===== config.mk =====
export PLATFORM = ihp-sg13g2
export DESIGN_NAME = stage_counter_flat
export DESIGN_NICKNAME = d
export VERILOG_FILES = /design/src/rtl/stage_counter_if.sv /design/src/rtl/stage_counter.sv /design/src/flat_wrapper.sv
export SDC_FILE = /design/constraint.sdc
export NUM_CORES = 1
export LEC_CHECK = 0
export BUFFER_PORTS_ARGS = -buffer_cell sg13g2_buf_2
export CORE_MARGIN = 20
export CORE_UTILIZATION = 49
export DETAILED_ROUTE_END_ITERATION = 8
export GPL_ROUTABILITY_DRIVEN = 1
export PLACE_DENSITY_LB_ADDON = 0.1
export SYNTH_ARGS = -nofsm -noshare
export SYNTH_HDL_FRONTEND = slang
export SYNTH_SLANG_ARGS = --single-unit

===== constraint.sdc =====
create_clock -name clk -period 1.3 [get_ports clk]
set_clock_uncertainty 0.2 [all_clocks]
set_input_delay 0 -clock clk [delete_from_list [all_inputs] [get_ports clk]]
set_output_delay 0 -clock clk [all_outputs]
set_load 0.02 [all_outputs]

===== src/rtl/stage_counter_if.sv =====
// Handshake bundle for stage_counter: advance enable in, stage number and status out.
// The onehot_o signal exists only when STAGE_COUNTER_ONEHOT_EN is defined.
interface stage_counter_if #(
    parameter int WIDTH     = 3,
    parameter int LAST      = 5,
    parameter int CNT_WIDTH = 32
);
    logic                 en;
    logic [WIDTH-1:0]     out;
    logic                 last_o;
    logic                 wrap_o;
    logic [CNT_WIDTH-1:0] cycles_o;
`ifdef STAGE_COUNTER_ONEHOT_EN
    logic [LAST:0]        onehot_o;

    modport master (output en, input out, last_o, wrap_o, cycles_o, onehot_o);
    modport slave  (input en, output out, last_o, wrap_o, cycles_o, onehot_o);
`else
    modport master (output en, input out, last_o, wrap_o, cycles_o);
    modport slave  (input en, output out, last_o, wrap_o, cycles_o);
`endif
endinterface


===== src/rtl/stage_counter.sv =====
// Free-running instruction-phase sequencer (0 idle, then FIRST..LAST repeating) with wrap pulse
// and completed-cycle counter. Define STAGE_COUNTER_ONEHOT_EN to add the registered onehot_o output.
module stage_counter #(
    parameter int WIDTH     = 3,
    parameter int FIRST     = 1,
    parameter int LAST      = 5,
    parameter int CNT_WIDTH = 32
) (
    input  logic            clk,
    input  logic            reset,
    stage_counter_if.slave  bus
);
    localparam logic [WIDTH-1:0] FIRST_S = WIDTH'(FIRST);
    localparam logic [WIDTH-1:0] LAST_S  = WIDTH'(LAST);

    logic [WIDTH-1:0]     stage_q;
    logic                 wrap_q;
    logic [CNT_WIDTH-1:0] cycles_q;

    logic [WIDTH-1:0]     stage_d;
    logic                 wrap_d;
    logic [CNT_WIDTH-1:0] cycles_d;

    // NOTE: every output of always_comb is given a default first so no path leaves it unassigned (no latch).
    always_comb begin
        stage_d  = stage_q;
        wrap_d   = 1'b0;
        cycles_d = cycles_q;
        if (bus.en) begin
            if (stage_q == '0) begin
                stage_d = FIRST_S;
            end else if (stage_q >= FIRST_S && stage_q < LAST_S) begin
                stage_d = stage_q + WIDTH'(1);
            end else if (stage_q == LAST_S) begin
                stage_d  = FIRST_S;
                wrap_d   = 1'b1;
                cycles_d = cycles_q + CNT_WIDTH'(1);
            end else begin
                // Out-of-range stage: fall back to FIRST without counting a cycle.
                stage_d = FIRST_S;
            end
        end
    end

`ifdef STAGE_COUNTER_ONEHOT_EN
    logic [LAST:0] onehot_q;
`endif

    // NOTE: state registers use non-blocking assignments so every flop samples pre-edge values.
    always_ff @(posedge clk) begin
        if (!reset) begin
            stage_q  <= '0;
            wrap_q   <= 1'b0;
            cycles_q <= '0;
`ifdef STAGE_COUNTER_ONEHOT_EN
            onehot_q <= (LAST+1)'(1);
`endif
        end else begin
            stage_q  <= stage_d;
            wrap_q   <= wrap_d;
            cycles_q <= cycles_d;
`ifdef STAGE_COUNTER_ONEHOT_EN
            onehot_q <= (LAST+1)'(1) << stage_d;
`endif
        end
    end

    assign bus.out      = stage_q;
    assign bus.last_o   = (stage_q == LAST_S);
    assign bus.wrap_o   = wrap_q;
    assign bus.cycles_o = cycles_q;
`ifdef STAGE_COUNTER_ONEHOT_EN
    assign bus.onehot_o = onehot_q;
`endif

endmodule


===== src/flat_wrapper.sv =====
// flat-port wrapper written by rule: the top's interface ports become plain ports
module stage_counter_flat 
#(
    parameter int WIDTH     = 3,
    parameter int FIRST     = 1,
    parameter int LAST      = 5,
    parameter int CNT_WIDTH = 32
)
  (clk, reset, bus_en, bus_out, bus_last_o, bus_wrap_o, bus_cycles_o);
  stage_counter_if #(.WIDTH(WIDTH), .LAST(LAST), .CNT_WIDTH(CNT_WIDTH)) bus_i ();
  input  logic clk;
  input  logic reset;
  input wire logic [$bits(bus_i.en)-1:0] bus_en;
  output wire logic [$bits(bus_i.out)-1:0] bus_out;
  output wire logic [$bits(bus_i.last_o)-1:0] bus_last_o;
  output wire logic [$bits(bus_i.wrap_o)-1:0] bus_wrap_o;
  output wire logic [$bits(bus_i.cycles_o)-1:0] bus_cycles_o;
  assign bus_i.en = bus_en;
  assign bus_out = bus_i.out;
  assign bus_last_o = bus_i.last_o;
  assign bus_wrap_o = bus_i.wrap_o;
  assign bus_cycles_o = bus_i.cycles_o;
  stage_counter #(.WIDTH(WIDTH), .FIRST(FIRST), .LAST(LAST), .CNT_WIDTH(CNT_WIDTH)) u_core (.clk(clk), .reset(reset), .bus(bus_i));
endmodule

==> results.cfg, run 1 <==
[floorplan]
die_h_um = 122
die-area_um2 = 14800
coreArea_um2 = 6130
num_io_pins = 40
num_rows = 20
nWellTaps = 0
die_w_um = 122
start_util_pct = 53.3

[sta]
final_hold_viol_count = 0
slew_headroom_pct = 92.6
setup_ws_ps = -55.6
min_period_ps = 1360
final.period_utilization_pct = 104
finalSetupViolCount = 20
fin_hold_ws_ps = 128
final_max_slew_viol_count = 0
worst_pin_slew_ps = 185
grt_setup_unrepaired = yes
fmax_mhz = 738
drv_fanout = 0
tns_ps = -596

[route]
via_count = 1667
remaining_drc_errors = 0
dr.pass1.iters = 4
drtIter0Drc = 70
ant_nets = 0
vias_per_cell = 4.92
routedWlPerCell_um = 18.7
wirelength_um = 6350

[setup_path]
crit_start = u_core.bus.cycles_o[0]$_SDFFE_PN0P_
worstPathMaxFanout = 6
setup.worst_path.end_class = flop
worst_r2r_path_depth = 8
critPathLaunchType = flop
crit_family = simple AND/OR/NAND/NOR gates
crit_arrival_ps = 1260
cp.buffers_inverters = 3
crit_path_end = u_core.bus.cycles_o[11]$_SDFFE_PN0P_
crit_path_top_delay_cell = dfrbpq_2
r2r-end = u_core.bus.cycles_o[11]$_SDFFE_PN0P_
cp_num_cells = 8
crit_type = reg -> reg
worstPathRequired_ps = 1200
cp_cell_sequence = nand4_1 > nor3_2 > buf_1 > buf_8 > buf_1 > nand3_1 > xor2_1 > nor2_1
critPathMaxStageDelay_ps = 190
crit_top_cell = buf_1
reg2reg_slack_ps = -60
timing.rr.start = u_core.bus.cycles_o[0]$_SDFFE_PN0P_

[worst_hold_path]
hold_depth = 2
hold_class = reg -> reg

[logic_synthesis]
yosysTopAreaCellShare_pct = 53.9
synth_compound_area_share_pct = 6.44
synth_cells = 188
ys.flop_type = dfrbpq_1
synthSimpleGateAreaFrac_pct = 26.7
netlist_area_um2 = 3270
synth.distinct_cells = 26
synth_area_leaders = dfrbpq_1 54%, xor2_1 8.4%, nor2_1 6.2%, nand4_1 4.7%, o21ai_1 3.3%
synth_comb_area_leader = simple AND/OR/NAND/NOR gates
syn_area_per_cell_um2 = 17.4
yosysTopAreaCell = dfrbpq_1
yosys_warnings = 1
synth-seq-area-share_pct = 53.9
synthMuxAreaShare_pct = 1.11
synth-seq-cells = 36
synth_xor_area_share_pct = 9.32

[clock_network]
insertion_delay_ps = 230
clock-sinks = 36
cts_root_buffer = buf_4
cts.clk_slew.worst_paths_ps = 40
htreeDepth = 3
clockBufferDepth = 2
tritoncts = done
cts_inserted_buffers = 9

[global_routing]
grt-ovfl-total = 0
antenna_found_initial = 0
grt_pass1_vias = 1766
grt_pass1_wl_um = 10100
grt_usage_pct = 6.24
grt_max_degree = 9

[job]
max_cap_viol_count = 0

[finish]
drive_above_1_share_pct = 25.4
final_net_count = 337
n_antenna_cell = 0
design_area_um2 = 4700
nFillCells = 273
area_growth_pct = 43.8

[run_status]
outcome = complete, but fails checks
failed_checks = negative setup slack

[power_and_ir_drop]
power_density_nw_per_um2 = 456
vdd_drop_max_mv = 7.49
p_leak_nw = 118

[placed_design]
portBuffers = 39
placed_area_um2 = 4270
hpwl_um = 4690
gp_congestion = 0.503
[layer usage]
layer	wire length, µm	global-route usage, %	up-vias	share of wire, %
Metal1	-	-	940	-
Metal3	2870	10.2	17	45
Metal2	3400	15.4	710	54
Metal4	81	0	0	1.3
Metal5	0	0	-	0
[cells in the final DEF, fill, tap and decap left out]
cell / count
buf_1: 55
buf_2: 43
tiehi: 36
nor2_1: 27
dfrbpq_1: 23
xor2_1: 19
nand4_1: 14
buf_4: 13
dfrbpq_2: 13
o21ai_1: 12
nand3_1: 11
and2_1: 8
inv_1: 8
nand2_1: 8
or3_1: 7
a21oi_1: 6
nor3_2: 4
a21oi_2: 4
dlygate4sd3_1: 4
buf_8: 3
nor2b_1: 2
nand2b_1: 2
nand2_2: 2
xnor2_1: 2
and3_1: 2
mux2_1: 2
and2_2: 1
and4_2: 1
nor4_2: 1
nor2_2: 1
nor3_1: 1
a22oi_1: 1
or2_1: 1
or4_1: 1
dlygate4sd2_1: 1
[how the worst min path moves through the flow]
stage | startpoint | end | slack [ps]
floorplan | reset | u_core.bus.out[1]$_SDFFE_PN0P_ | -110
global placement | reset | u_core.bus.out[0]$_SDFFE_PN0P_ | -10
detailed placement | reset | u_core.bus.out[0]$_SDFFE_PN0P_ | -10
CTS | reset | u_core.bus.out[1]$_SDFFE_PN0P_ | 120
global route | reset | u_core.bus.out[1]$_SDFFE_PN0P_ | 120
finish | u_core.bus.cycles_o[30]$_SDFFE_PN0P_ | u_core.bus.cycles_o[30]$_SDFFE_PN0P_ | 130
[report_power, final]
part / total [mW] / internal [mW] / switching [mW]
Sequential: 1.51 / 1.50 / 0.00152
Combinational: 0.0696 / 0.0239 / 0.0456
Clock: 0.568 / 0.289 / 0.280
[synth_stat cells (4+ instances only)]
master / number
dfrbpq_1: 36
nor2_1: 28
xor2_1: 19
nand4_1: 14
o21ai_1: 12
nand3_1: 11
a21oi_1: 10
nand2_1: 10
and2_1: 9
or3_1: 7
buf_1: 6
inv_1: 4
nor3_1: 4
[state kept, by name, indices dropped and copies added, names as in the netlist]
register and cells:
u_core.bus.cycles_o 32, u_core.bus.out 3, u_core.bus.wrap_o 1
[cell families (layout without fill, tap and decap cells)]
group,count (synthesis),after routing
mux,2,2
xor+xnor,21,21
simple gates,94,94
compound gates,23,23
flops,36,36
other cells,1,36
buf+inv,11,127
[final cells by class]
type | count | area (µm²) | area share (%)
tie | 36 | 261 | 5.56
sequential | 36 | 1790 | 38.0
clock buffer | 12 | 152 | 3.24
clock inverter | 4 | 21.8 | 0.463
inverter | 4 | 21.8 | 0.463
timing repair buffer | 107 | 976 | 20.8
multi-input combinational | 140 | 1480 | 31.5
[through the flow]
step / setup slack [ps] / std cells / util [%] / power (mW)
after global placement: -36.4 / 308 / 69.7 / 1.58
final: -55.6 / 339 / 76.7 / 2.14
after CTS: -61.1 / 336 / 75.6 / 2.15
after global routing: -174 / 339 / 76.7 / 2.21
after floorplan: -144 / 223 / - / 1.56
after detailed placement: -108 / 308 / 69.7 / 1.58
[worst register-to-register path, stage by stage (launching register included)]
cell      delay (ps)
dfrbpq_2         190
nand4_1          150
nor3_2           170
buf_1            120
buf_8             80
buf_1             70
nand3_1           90
xor2_1           110
nor2_1            60
[what timing repair did]
item	in CTS	in global routing
pin swaps	9	9
endpoints found under the setup margin	24	31
gates resized for setup	9	12
hold buffers	5	0
setup buffers	8	4
endpoints found under the hold margin	10	0
Power figures use the tool's default switching activity.
==> run 2, diff against run 1 <==
Settings changed: ABC_AREA from default to 1.
==> run 2 against run 1 <==
  * The run still ends with negative setup slack unresolved
  * Worst hold slack lost 120 ps
  * First-iteration DRC count fell by 8.6%
  * Design area up 0.58%
  * Global-route usage up 0.50 points
  * Sequential cell count is the same
  * Via count is 7.1% higher
  * Total power is 0.67% lower
  * Cell count is 8.8% higher
  * Core utilization grew 1.8 points
  * Non-clock buffer count grew 12
  * Critical path type unchanged
==> results.cfg, run 2 <==
[floorplan]
num_rows = 20
die_w_um = 120
die_h_um = 120
nWellTaps = 0
die-area_um2 = 14400
num_io_pins = 40
coreArea_um2 = 6020
start_util_pct = 51.9

[logic_synthesis]
synth_area_leaders = dfrbpq_1 56%, nor2_1 10%, nor3_1 9.3%, inv_1 4.4%, nand2_1 4.2%
netlist_area_um2 = 3130
synth-seq-area-share_pct = 56.4
ys_top_cells_by_count = 43 x nor2_1, 36 x dfrbpq_1, 32 x nor3_1
synth.distinct_cells = 21
yosysTopAreaCell = dfrbpq_1
synth_cells = 202
ys.flop_type = dfrbpq_1
synth.most_common_cell = nor2_1
syn_area_per_cell_um2 = 15.5
yosysTopAreaCellShare_pct = 56.4
yosys_warnings = 1
synth-seq-cells = 36

[route]
via_count = 1786
remaining_drc_errors = 0
wirelength_um = 6890
ant_nets = 0
drtIter0Drc = 64
dr.pass1.iters = 4
routedWlPerCell_um = 18.7
vias_per_cell = 4.84

[setup_path]
worstPathRequired_ps = 1210
crit_arrival_ps = 1690
worstPathMaxFanout = 3
setup.worst_path.end_class = flop
critPathLaunchType = flop
crit_type = reg -> reg

[placed_design]
portBuffers = 39
place_ws_ps = -405
placed_area_um2 = 4170
hpwl_um = 4910
gp_congestion = 0.502

[sta]
slew_headroom_pct = 92.0
final_hold_viol_count = 0
drv_fanout = 0
final_max_slew_viol_count = 0
finalSetupViolCount = 19
setup_ws_ps = -476
fmax_mhz = 563
worst_pin_slew_ps = 200
grt_setup_unrepaired = yes
min_period_ps = 1780
final.period_utilization_pct = 137

[clock_network]
tritoncts = done
htreeDepth = 3
cts.clk_slew.worst_paths_ps = 40
insertion_delay_ps = 220
cts_root_buffer = buf_4
cts_inserted_buffers = 9
clockBufferDepth = 2
clock-sinks = 36

[finish]
largest_reg_flops = 32
area_growth_pct = 51.2
design_area_um2 = 4730
final_common_cell = buf_1
nFillCells = 281
drive_above_1_share_pct = 30.9
final_net_count = 367
layout_common_cells = 70 x buf_1, 46 x buf_2, 36 x tiehi
n_antenna_cell = 0

[global_routing]
grt_pass1_wl_um = 10800
grt_usage_pct = 6.73
grt_pass1_vias = 1804
antenna_found_initial = 0
grt-ovfl-total = 0
grt_max_degree = 9

[job]
max_cap_viol_count = 0

[run_status]
outcome = complete, but fails checks
failed_checks = negative setup slack

[power_and_ir_drop]
vdd_drop_max_mv = 5.42
p_leak_nw = 104
power_density_nw_per_um2 = 450

[worst_hold_path]
hold_class = in -> reg
-- run 2: layout make-up --
type	count	area, µm²	area share, %
tie cells	36	261	5.52
clock buffers	12	152	3.22
inverters	26	154	3.26
clock inverters	4	21.8	0.460
flip-flops and latches	36	1780	37.7
repair buffers	119	1010	21.3
multi-input cells	136	1350	28.5
-- run 2: path summary, 6_finish.rpt --
check / start / endpoint / slack (ps) / cells past startpoint
setup reg to reg: u_core.bus.out[1]$_SDFFE_PN0P_ / u_core.bus.cycles_o[29]$_SDFFE_PN0P_ / -480 / 13
hold / removal: reset / u_core.bus.cycles_o[6]$_SDFFE_PN0P_ / 10 / 4
hold reg to reg: u_core.bus.cycles_o[29]$_SDFFE_PN0P_ / u_core.bus.cycles_o[29]$_SDFFE_PN0P_ / 110 / 2
setup / recovery: u_core.bus.out[1]$_SDFFE_PN0P_ / u_core.bus.cycles_o[29]$_SDFFE_PN0P_ / -480 / 13
-- run 2: what timing repair did --
item / CTS / global route
endpoints found under the setup margin: 18 / 26
hold buffers: 4 / 1
resized for setup: 7 / 34
setup buffers: 24 / 10
pin swaps: 10 / 13
endpoints found under the hold margin: 12 / 3
-- run 2: power breakdown --
part / switching [mW] / internal (mW)
registers: 0.00246 / 1.50
clock network: 0.269 / 0.289
logic: 0.0422 / 0.0236
total: 0.314 / 1.82
-- run 2: kinds of logic after synthesis --
family / count (synthesis) / share of synthesized area [%]
and+or+nand+nor: 129 / 36.0
DFF: 36 / 56.4
buffers and inverters: 29 / 5.39
AOI/OAI and AO/OA: 7 / 2.03
other: 1 / 0.232
-- run 2: per-layer routing --
layer | part of all wire, % | up-vias | GRT usage [%] | wire length, µm
Metal5 | 0 | - | 0 | 0
Metal4 | 1.5 | 0 | 0.134 | 105
Metal3 | 41 | 26 | 10.1 | 2810
Metal2 | 58 | 777 | 17.7 | 3970
Metal1 | - | 983 | - | -
-- run 2: critical path, stage by stage, from the launching register on --
cell	delay (ps)
dfrbpq_2	200
inv_4	30
nand2_2	50
nor2_2	80
nand2_2	60
nor3_2	90
nand4_1	150
nor3_2	110
nand4_1	160
nor3_2	150
nand4_1	180
buf_1	110
nand2_1	40
nor2_1	40
-- run 2: through the flow --
step / TNS [ps] / instances / util [%] / total power, mW / hold WS [ps]
after CTS: -5970 / 372 / 76.2 / 2.14 / -223
after global placement: -4110 / 331 / 69.2 / 1.57 / 5.06
after global routing: -8240 / 369 / 78.5 / 2.19 / 29.5
after floorplan: -4440 / 237 / - / 1.55 / -114
after detailed placement: -4770 / 331 / 69.2 / 1.57 / 10.6
final: -6070 / 369 / 78.5 / 2.13 / 11.0
